<file path="src/rtl/adder_seq_pkg.sv">
`default_nettype none
// ============================================================================
// Module   : adder_seq_pkg
// Brief    : Shared types and constants for the adder sequencing AXI-Lite master.
// Revision : 1.0 - initial release
// ============================================================================
package adder_seq_pkg;

    typedef enum logic [2:0] {
        IDLE = 3'd0,
        WR_A = 3'd1,
        B_A  = 3'd2,
        WR_B = 3'd3,
        B_B  = 3'd4,
        AR   = 3'd5,
        R    = 3'd6,
        RSP  = 3'd7
    } state_t;

    typedef enum logic [1:0] {
        WP_IDLE = 2'd0,
        WP_ADDR = 2'd1,
        WP_RESP = 2'd2
    } wr_phase_t;

    localparam logic [7:0] c_reg_a_addr   = 8'h00;
    localparam logic [7:0] c_reg_b_addr   = 8'h04;
    localparam logic [7:0] c_reg_sum_addr = 8'h08;

    localparam logic c_resp_err = 1'b1;

    function automatic logic resp_is_err(input logic resp);
        return resp == c_resp_err;
    endfunction

endpackage
`default_nettype wire

</file>
<file path="src/rtl/adder_seq_wr.sv">
`default_nettype none
// ============================================================================
// Module   : adder_seq_wr
// Brief    : One AXI-Lite write: AW and W issued together, each completing on its
//            own handshake, followed by the B wait.
// Revision : 1.0 - initial release
// ============================================================================
module adder_seq_wr
    import adder_seq_pkg::*;
#(
    parameter int DATA_WIDTH = 32,
    parameter int ADDR_WIDTH = 8
) (
    input  logic                  clk,
    input  logic                  rst,
    input  logic                  i_start,
    input  logic [ADDR_WIDTH-1:0] i_addr,
    input  logic [DATA_WIDTH-1:0] i_data,
    output logic                  o_addr_done,
    output logic                  o_done,
    output logic                  o_err,
    output logic [ADDR_WIDTH-1:0] o_awaddr,
    output logic                  o_awvalid,
    input  logic                  i_awready,
    output logic [DATA_WIDTH-1:0] o_wdata,
    output logic                  o_wvalid,
    input  logic                  i_wready,
    input  logic                  i_bresp,
    input  logic                  i_bvalid,
    output logic                  o_bready
);

    wr_phase_t             r_phase;
    logic                  r_awvalid;
    logic                  r_wvalid;
    logic                  r_bready;
    logic [ADDR_WIDTH-1:0] r_awaddr;
    logic [DATA_WIDTH-1:0] r_wdata;
    logic                  w_aw_left;
    logic                  w_w_left;

    always_comb begin
        w_aw_left   = r_awvalid & ~i_awready;
        w_w_left    = r_wvalid & ~i_wready;
        o_addr_done = (r_phase == WP_ADDR) & ~w_aw_left & ~w_w_left;
        o_done      = r_bready & i_bvalid;
        o_err       = o_done & resp_is_err(i_bresp);
    end

    // A new start may coincide with the B handshake of the previous write.
    always_ff @(posedge clk) begin
        if (rst) begin
            r_phase   <= WP_IDLE;
            r_awvalid <= 1'b0;
            r_wvalid  <= 1'b0;
            r_bready  <= 1'b0;
            r_awaddr  <= '0;
            r_wdata   <= '0;
        end else begin
            case (r_phase)
                WP_ADDR: begin
                    r_awvalid <= w_aw_left;
                    r_wvalid  <= w_w_left;
                    if (!w_aw_left && !w_w_left) begin
                        r_bready <= 1'b1;
                        r_phase  <= WP_RESP;
                    end
                end
                WP_RESP: begin
                    if (i_bvalid) begin
                        r_bready <= 1'b0;
                        r_phase  <= WP_IDLE;
                    end
                end
                default: r_phase <= WP_IDLE;
            endcase
            if (i_start && r_phase != WP_ADDR) begin
                r_awvalid <= 1'b1;
                r_wvalid  <= 1'b1;
                r_awaddr  <= i_addr;
                r_wdata   <= i_data;
                r_phase   <= WP_ADDR;
            end
        end
    end

    assign o_awaddr  = r_awaddr;
    assign o_awvalid = r_awvalid;
    assign o_wdata   = r_wdata;
    assign o_wvalid  = r_wvalid;
    assign o_bready  = r_bready;

endmodule
`default_nettype wire

</file>
<file path="src/rtl/adder_seq_ctrl.sv">
`default_nettype none
// ============================================================================
// Module   : adder_seq_ctrl
// Brief    : AXI4-Lite master that writes operands A and B to the adder slave,
//            reads back the sum and returns it on a valid/ready response port.
// Revision : 1.0 - initial release
// ============================================================================
module adder_seq_ctrl
    import adder_seq_pkg::*;
#(
    parameter int                    DATA_WIDTH   = 32,
    parameter int                    ADDR_WIDTH   = 8,
    parameter logic [ADDR_WIDTH-1:0] REG_A_ADDR   = ADDR_WIDTH'(c_reg_a_addr),
    parameter logic [ADDR_WIDTH-1:0] REG_B_ADDR   = ADDR_WIDTH'(c_reg_b_addr),
    parameter logic [ADDR_WIDTH-1:0] REG_SUM_ADDR = ADDR_WIDTH'(c_reg_sum_addr)
) (
    input  logic                    m1_axi_aclk,
    input  logic                    m1_axi_areset,
    input  logic                    cmd_valid,
    output logic                    cmd_ready,
    input  logic [DATA_WIDTH-1:0]   cmd_a,
    input  logic [DATA_WIDTH-1:0]   cmd_b,
    output logic                    rsp_valid,
    input  logic                    rsp_ready,
    output logic [DATA_WIDTH-1:0]   rsp_sum,
    output logic                    rsp_err,
    output logic                    busy,
    output logic [ADDR_WIDTH-1:0]   m1_axi_awaddr,
    output logic                    m1_axi_awvalid,
    input  logic                    m1_axi_awready,
    output logic [DATA_WIDTH-1:0]   m1_axi_wdata,
    output logic [DATA_WIDTH/8-1:0] m1_axi_wstrb,
    output logic                    m1_axi_wvalid,
    input  logic                    m1_axi_wready,
    input  logic                    m1_axi_bresp,
    input  logic                    m1_axi_bvalid,
    output logic                    m1_axi_bready,
    output logic [ADDR_WIDTH-1:0]   m1_axi_araddr,
    output logic                    m1_axi_arvalid,
    input  logic                    m1_axi_arready,
    input  logic [DATA_WIDTH-1:0]   m1_axi_rdata,
    input  logic                    m1_axi_rresp,
    input  logic                    m1_axi_rvalid,
    output logic                    m1_axi_rready
);

    state_t                r_state;
    state_t                w_next;
    logic                  r_cmd_ready;
    logic                  r_busy;
    logic                  r_arvalid;
    logic [ADDR_WIDTH-1:0] r_araddr;
    logic                  r_rready;
    logic                  r_rsp_valid;
    logic [DATA_WIDTH-1:0] r_sum;
    logic                  r_err;
    logic [DATA_WIDTH-1:0] r_b;

    logic                  w_cmd_hs;
    logic                  w_rd_hs;
    logic                  w_rd_err;
    logic                  w_wr_start;
    logic [ADDR_WIDTH-1:0] w_wr_addr;
    logic [DATA_WIDTH-1:0] w_wr_data;
    logic                  w_wr_addr_done;
    logic                  w_wr_done;
    logic                  w_wr_err;

    assign w_cmd_hs = r_cmd_ready & cmd_valid;
    assign w_rd_hs  = r_rready & m1_axi_rvalid;
    assign w_rd_err = w_rd_hs & resp_is_err(m1_axi_rresp);

    always_comb begin
        w_next     = r_state;
        w_wr_start = 1'b0;
        w_wr_addr  = REG_A_ADDR;
        w_wr_data  = cmd_a;
        case (r_state)
            IDLE: if (w_cmd_hs) begin
                w_next     = WR_A;
                w_wr_start = 1'b1;
            end
            WR_A: if (w_wr_addr_done) w_next = B_A;
            B_A:  if (w_wr_done) begin
                w_next     = WR_B;
                w_wr_start = 1'b1;
                w_wr_addr  = REG_B_ADDR;
                w_wr_data  = r_b;
            end
            WR_B: if (w_wr_addr_done) w_next = B_B;
            B_B:  if (w_wr_done) w_next = AR;
            AR:   if (r_arvalid && m1_axi_arready) w_next = R;
            R:    if (w_rd_hs) w_next = RSP;
            RSP:  if (r_rsp_valid && rsp_ready) w_next = IDLE;
            default: w_next = IDLE;
        endcase
    end

    // Outputs are decoded from the next state so each one is a plain flop.
    always_ff @(posedge m1_axi_aclk) begin
        if (m1_axi_areset) begin
            r_state     <= IDLE;
            r_cmd_ready <= 1'b0;
            r_busy      <= 1'b0;
            r_arvalid   <= 1'b0;
            r_araddr    <= '0;
            r_rready    <= 1'b0;
            r_rsp_valid <= 1'b0;
            r_sum       <= '0;
            r_err       <= 1'b0;
            r_b         <= '0;
        end else begin
            r_state     <= w_next;
            r_cmd_ready <= (w_next == IDLE);
            r_busy      <= (w_next != IDLE);
            r_arvalid   <= (w_next == AR);
            r_rready    <= (w_next == R);
            r_rsp_valid <= (w_next == RSP);
            if (w_next == AR) r_araddr <= REG_SUM_ADDR;
            if (w_rd_hs) r_sum <= m1_axi_rdata;
            if (w_cmd_hs) begin
                r_b   <= cmd_b;
                r_err <= 1'b0;
            end else begin
                r_err <= r_err | w_wr_err | w_rd_err;
            end
        end
    end

    adder_seq_wr #(
        .DATA_WIDTH (DATA_WIDTH),
        .ADDR_WIDTH (ADDR_WIDTH)
    ) u_wr (
        .clk         (m1_axi_aclk),
        .rst         (m1_axi_areset),
        .i_start     (w_wr_start),
        .i_addr      (w_wr_addr),
        .i_data      (w_wr_data),
        .o_addr_done (w_wr_addr_done),
        .o_done      (w_wr_done),
        .o_err       (w_wr_err),
        .o_awaddr    (m1_axi_awaddr),
        .o_awvalid   (m1_axi_awvalid),
        .i_awready   (m1_axi_awready),
        .o_wdata     (m1_axi_wdata),
        .o_wvalid    (m1_axi_wvalid),
        .i_wready    (m1_axi_wready),
        .i_bresp     (m1_axi_bresp),
        .i_bvalid    (m1_axi_bvalid),
        .o_bready    (m1_axi_bready)
    );

    assign cmd_ready      = r_cmd_ready;
    assign busy           = r_busy;
    assign rsp_valid      = r_rsp_valid;
    assign rsp_sum        = r_sum;
    assign rsp_err        = r_err;
    assign m1_axi_wstrb   = '1;
    assign m1_axi_araddr  = r_araddr;
    assign m1_axi_arvalid = r_arvalid;
    assign m1_axi_rready  = r_rready;

endmodule
`default_nettype wire

</file>
<file path="config.mk">
export PLATFORM = asap7
export DESIGN_NAME = adder_seq_ctrl
export DESIGN_NICKNAME = d
export VERILOG_FILES = /design/src/rtl/adder_seq_pkg.sv /design/src/rtl/adder_seq_wr.sv /design/src/rtl/adder_seq_ctrl.sv
export SDC_FILE = /design/constraint.sdc
export NUM_CORES = 1
export LEC_CHECK = 0
export BUFFER_PORTS_ARGS = -buffer_cell BUFx2_ASAP7_75t_R
export CORE_ASPECT_RATIO = 0.7
export CORE_MARGIN = 2
export CORE_UTILIZATION = 55
export CORNER = BC
export CTS_CLUSTER_DIAMETER = 15
export DETAILED_ROUTE_END_ITERATION = 7
export PLACE_DENSITY = 0.87
export SYNTH_ARGS = -nofsm -noshare
export SYNTH_HDL_FRONTEND = slang
export SYNTH_SLANG_ARGS = --single-unit
export TNS_END_PERCENT = 50
</file>
<file path="constraint.sdc">
# times in ps, capacitances in fF
create_clock -name m1_axi_aclk -period 295 [get_ports m1_axi_aclk]
set_input_delay 29.5 -clock m1_axi_aclk [delete_from_list [all_inputs] [get_ports m1_axi_aclk]]
set_output_delay 29.5 -clock m1_axi_aclk [all_outputs]
set_load 5 [all_outputs]
</file>
======== Word level (Yosys, flattened, before mapping) ========
Index checks and enable logic that the tools add are counted.
word-level totals
  output and inout port bits .............. 93
  ROM bits ................................ 0
  memories ................................ 0
  word-level logic and storage cells ...... 92
  memory bits (writable) .................. 0
  register bits ........................... 119
  bits in latches ......................... 0
  input bits .............................. 107
operators by class
  eq/ne operators ......................... 17
  mux-type cells .......................... 27
  multiply operators ...................... 0
  shift operators ......................... 0
  div/mod/pow operators ................... 0
  $lt $le $gt $ge ......................... 0
  add/sub/neg operators ................... 0
  bitwise gates (word level) .............. 15
  reductions and logical operators ........ 16
operators with widths
  cell                                                   count
  2-to-1 mux 32 bit                                      2
  2-to-1 mux 3 bit                                       10
  one-hot mux 3 bit (8 select lines)                     1
  == test 3 bit, second input constant                   7
  AND 1 bit                                              9
  2-to-1 mux 1 bit                                       9
  == test 3 x 2 -> 1 bit, second input constant          2
  logical NOT 3 bit                                      2
  logical AND 1 bit                                      4
  2-to-1 mux 2 bit                                       2
  inequality test 2 bit, second input constant           2
  NOT 1 bit                                              4
  one-hot mux 1 bit (2 select lines)                     2
  one-hot mux 2 bit (2 select lines)                     1
  AND reduction 2 bit                                    2
  nonzero test 2 bit                                     2
  OR reduction 2 bit                                     2
  == test 3 x 1 -> 1 bit, second input constant          1
  inequality test 3 x 2 -> 1 bit, second input constant  1
  inequality test 3 bit, second input constant           1
  AND reduction 3 bit                                    1
  nonzero test 3 bit                                     1
  == test 2 x 1 -> 1 bit, second input constant          1
  == test 2 bit, second input constant                   1
  other kinds (3)                                        5

======== Depth between registers and ports, before layout ========
  depth after elaboration ................. 8
  depth in mapped cells ................... 8
  depth with buffers taken out ............ 5

======== Cells and area by module ========
A second synthesis with hierarchy kept.
unflattened totals
  cells, all modules ...................... 656
  area, all modules ....................... 84.243 µm²
by module, submodules not included
  module          times used  area each (µm²)  cells an instance  seq. area each (µm²)
  adder_seq_ctrl  1           51.540           405                21.578
  adder_seq_wr    1           32.703           251                13.122

======== Worst setup path after synthesis ========
Ideal clock, no wire load.
  path type ............................... register -> register
  from .................................... reg r_state[0]
  to ...................................... reg u_wr.r_wdata[10], in the netlist u_wr.o_wdata[10]
  path slack .............................. 109.2 ps
  cell stages (with the launch flop) ...... 9
  period minus slack after synthesis ...... 185.8 ps
  library setup time ...................... 12.5 ps
  required time ........................... 282.5 ps
  path buffers ............................ 3
  arrival ................................. 173.3 ps
  path through ............................ DFFHQNx1 > BUFx6f > INVx2 > OR5x1 > BUFx6f > BUFx6f > NAND2x1 > OA211x2 > AOI211x1
between the ends
  word-level cells in the longest chain between the ends .. 3
  elaborated cells between the ends (all ways) .. 5
  those cells by class .................... eq/ne (1); mux (2); reduce/logical (2)
RTL lines
  element                                                      line                   source
  from (decl)                                                  adder_seq_ctrl.sv:47   state_t r_state;
  from (signal assigned)                                       adder_seq_ctrl.sv:113  r_state <= w_next;
  == test 3 x 2 -> 1 bit or logical NOT 3 bit (tied branches)  adder_seq_ctrl.sv:78   case (r_state)
  one-hot mux 1 bit (2 select lines)                           adder_seq_ctrl.sv:78
  logical AND 1 bit                                            adder_seq_wr.sv:77     if (i_start && r_phase != WP_ADDR) begin
  to (signal assigned)                                         adder_seq_wr.sv:81     r_wdata <= i_data;
  to (decl)                                                    adder_seq_wr.sv:38     logic [DATA_WIDTH-1:0] r_wdata;
Several ways; a longest one is shown, not always the timed one.
A chain may end at the register's enable or synchronous reset.

======== Worst setup path after layout ========
  from .................................... reg r_state[0]
  to ...................................... reg u_wr.r_wdata[27], in the netlist u_wr.o_wdata[27]
The elaborated chain is that of the path after synthesis.

==> metrics list <==
* Status: finished clean
- Final std cell area, no fill: approximately 90 um^2
* Total vias in the final route: 5,979
- Clock skew on the completed layout was measured at around 3.2 ps.
- Hold wc startpoint: cmd_a[0]
- Summed over all instances, the cell type with the most area after synthesis is DFFHQNx1_ASAP7_75t_R.
* Switching component of the power: roughly 430 uW
- Power share of the sequential group: 52.3%
- Aggregate negative setup slack: 0 ps
* Overall die area: 243 um^2
- Row generation in the floorplan step produced 35 rows.
* Number of violations of the max-capacitance limit: 0
- A synthesized cell averages 0.133 um^2.
* Die Span Y: 13.7 um
- Layout overhead on the synthesized area: 24.9%
- Power Dens Cells: ~14,000 nW/um^2
* Slew at the pin with the worst max-slew slack: 134 ps
- Synthesized area: ~73 um^2
- Summed over all nets, the half-perimeter wirelength after detailed placement is roughly 1400 um.
- Proportion of synthesized chip area in sequential cells: 44.6%
* Worst-path cell chain: INVx2 > OR5x2 > BUFx6f > OA211x2 > AOI211x1
* Clock sink count: 112
- By startpoint and endpoint, the worst setup path is classified as flop to flop.
- The smallest clock period supported by the final layout is computed as 241 ps.
- Number of H-tree levels: 3
- At the end of routability-driven placement, the weighted congestion stood at between 0.5 and 0.6.
- The net count of the finished layout is just under 900.
- Global routing finished with a remaining overflow of 0.
* Area inside the core boundary: 130 um^2
- Grouping stages by cell kind, the critical path spends the most delay in flip-flops.
* Per-cell via count in the routed design: 7.09
- Clock-pin slew was measured on the worst setup and hold paths at approximately 27 ps.
- Internal power comes to between 800 and 900 uW.
- In this run the worst path has a maximum fanout of 42.
* Largest net degree at the start of global routing: 72
- Post-layout util: ~71%
- Initial cell density of the core: around 56%
- The worst hold path passes through 4 cells.
* Largest stage delay on the critical path: between 60 and 70 ps
- Period utilisation layout: between 80% and 90%
- First-pass GRT wire length: 2930 um
- The number of clock buffers added by TritonCTS is 9.
- ANT nets after route: 0
- At the worst endpoint, the arrival time is 280 ps.
* WL per Instance: roughly 2.3 um
* DR pass1 iterations: 4
- Data on the critical path is required at its endpoint by 334 ps.
- Synth cell types: 29
- Overall power of the completed layout: between 1 and 1.5 mW
- In this run the tool buffered the top-level ports with 181 buffer cells.
- Setup Viol. Count Final: 0
- Register-to-register path setup slack: roughly 54 ps
- The clock network is responsible for roughly 23% of the overall power.
* Flip-flop and latch count after synthesis: roughly 110
- The critical path contains buffers and inverters numbering 2 combined.
- Final hold slack: between 6 and 7 ps
- Total wire length: 1930 um
* Top post-synthesis cells by area: DFFHQNx1_ASAP7_75t_R 45%, OA211x2_ASAP7_75t_R 16%, NAND2x1_ASAP7_75t_R 8.0%
- Overall global routing resource usage: 9.27%
* Setup crit end kind: flop
* Type of the most critical hold path: primary input to flop
* Fraction of layout cells with a size suffix above 1: between 50% and 60%
- Hold Fails Final Rpt: 0
- Maximum clock frequency: slightly above 4 GHz
- Post-synth ARST share: 0%
- Combinational cells account for about 25% of the total power.
* Worst min-delay path endpoint: u_wr.o_wdata[0]
- Horizontal extent of the die: 17.8 um
- Clock latency on the worst-skew pair: between 50 and 60 ps
- The longest clock path from root to sink contains 2 buffers.
* Residual DRC count: 0
* Pleak: 55.2 nW
- Number of slew-limit violations in the final report: 0
- IR Drop Worst-Case VDD: 0.00488 V
- Measured in cells, the most critical reg-to-reg path has a length of 5.
- The repair_antennas step left the layout with diodes totalling 0.
- Launch instance of the worst register-to-register path: r_state[0]
- Count of mapped cells out of synthesis: 550
* Most used flip-flop cell after synthesis: DFFHQNx1_ASAP7_75t_R
* Switch share: between 30% and 40%
* Slew headroom: between 50 and 60%
- STA classifies the critical path startpoint as a flop.
- Among all stages on the critical path, the largest delay is contributed by DFFHQNx1_ASAP7_75t_R.
* Post-detailed-placement cell area: ~85 um^2
- TritonCTS built the clock tree.
- Fraction of synthesized cell area taken by the top area cell type: 44.6%
* Number of setup buffers added after CTS: 0
* Vias in the first global route: around 5,600
- Ys Warns: 1
- Setup repair after global routing left no endpoint under its margin.
- Root buffer selected by CTS: BUFx4_ASAP7_75t_R
- After clock tree synthesis, the repair step resized 0 gates.
* Top Ports: 200
- Number of violations reported at the end of detailed-routing iteration 0: between 150 and 200
* R2r endpoint: u_wr.o_wdata[27]
## repair_timing
action | CTS | global route
endpoints found under the setup margin | 0 | 0
hold endpoints to repair | 66 | 0
hold buffers | 66 | 0
## worst max path at each step
stage / startpoint / endpoint / slack (ps) / depth (start not counted)
after detailed placement: r_state[0] / u_wr.o_wdata[3] / 70 / 6
final: r_state[0] / u_wr.o_wdata[27] / 54 / 5
after global routing: r_state[0] / u_wr.o_wdata[28] / 49 / 5
after floorplan: r_state[0] / u_wr.o_wdata[10] / 109 / 8
after CTS: r_state[0] / u_wr.o_wdata[4] / 63 / 5
after global placement: r_state[0] / u_wr.o_wdata[26] / 74 / 6
## cell type report
type | count | area, um^2
inverter | 89 | 3.94
tie | 18 | 0.787
timing repair buffer | 255 | 18.9
clock inverter | 7 | 0.875
tap | 70 | 2.04
fill | 615 | 38.2
clock buffer | 9 | 0.919
sequential | 112 | 32.7
multi-input combinational | 283 | 31.3
## metal layers
layer | routed length (um) | global-route usage (%)
M2 | 642 | 19.2
M3 | 877 | 18.0
M4 | 232 | 3.63
M5 | 179 | 4.63
M6 | 0 | 0
M7 | 0 | 0
## worst min-delay path, stage by stage
cell and delay (ps):
BUFx2_ASAP7_75t_R 11, NAND2x1_ASAP7_75t_R 7, OA211x2_ASAP7_75t_R 17, AOI211x1_ASAP7_75t_R 7
## cell usage in the layout, fill, tap and decap left out, types with 4 or more instances in the layout
master and n:
BUFx2_ASAP7_75t_R 247, DFFHQNx1_ASAP7_75t_R 112, OA211x2_ASAP7_75t_R 101, INVx1_ASAP7_75t_R 86, NAND2x1_ASAP7_75t_R 66, AO21x1_ASAP7_75t_R 40, AOI211x1_ASAP7_75t_R 32, TIELOx1_ASAP7_75t_R 14
BUFx4_ASAP7_75t_R 9, NOR2x1_ASAP7_75t_R 7, AND5x1_ASAP7_75t_R 5, OA21x2_ASAP7_75t_R 5, AOI21x1_ASAP7_75t_R 5, AND3x1_ASAP7_75t_R 5, BUFx3_ASAP7_75t_R 5, TIEHIx1_ASAP7_75t_R 4
## kinds of logic (layout without fill, tap and decap cells)
family / count (synthesis) / after routing / synth area share [%]
AOI/OAI and AO/OA: 188 / 188 / 30.9
DFF: 112 / 112 / 44.6
other: 2 / 18 / 0.120
buffers and inverters: 153 / 360 / 12.6
and+or+nand+nor: 95 / 95 / 11.7
## power by group through the flow
stage          Combinational, mW  Sequential, mW  Clock (mW)
3_3_place_gp               0.305           0.713           0
2_1_floorplan              0.244           0.706           0
3_5_place_dp               0.310           0.715           0
5_1_grt                    0.344           0.695       0.316
4_1_cts                    0.330           0.691       0.302
6_report                   0.331           0.692       0.300
## synth_stat cells (2+ instances only)
| library cell | count |
|---|---|
| NOR2x1_ASAP7_75t_R | 7 |
| BUFx2_ASAP7_75t_R | 53 |
| AOI211x1_ASAP7_75t_R | 32 |
| BUFx6f_ASAP7_75t_R | 5 |
| BUFx4f_ASAP7_75t_R | 5 |
| AND3x1_ASAP7_75t_R | 5 |
| DFFHQNx1_ASAP7_75t_R | 112 |
| AO21x1_ASAP7_75t_R | 40 |
| AOI21x1_ASAP7_75t_R | 5 |
| OR5x1_ASAP7_75t_R | 3 |
| INVx2_ASAP7_75t_R | 3 |
| AND2x2_ASAP7_75t_R | 3 |
| AND5x1_ASAP7_75t_R | 5 |
| OA211x2_ASAP7_75t_R | 101 |
| OR3x1_ASAP7_75t_R | 2 |
| INVx1_ASAP7_75t_R | 86 |
| NAND2x1_ASAP7_75t_R | 67 |
| OA21x2_ASAP7_75t_R | 5 |
## flip-flops by register name (all words and copies together) (netlist names)
| name | cells |
|---|---|
| r_b | 32 |
| rsp_sum | 32 |
| u_wr.o_wdata | 32 |
| r_state | 3 |
| u_wr.r_phase | 2 |
| busy | 1 |
| cmd_ready | 1 |
| m1_axi_araddr | 1 |
| m1_axi_arvalid | 1 |
| m1_axi_rready | 1 |
| rsp_err | 1 |
| rsp_valid | 1 |
| u_wr.o_awaddr | 1 |
| u_wr.o_awvalid | 1 |
| u_wr.o_bready | 1 |
| u_wr.o_wvalid | 1 |
## through the flow
step | worst slack (ps) | cells
after floorplan | 109 | 566
after global placement | 74.2 | 761
after detailed placement | 69.5 | 761
after CTS | 63.0 | 843
after global routing | 49.0 | 843
final | 53.8 | 843
No activity file was read; power rests on OpenSTA's default activity.
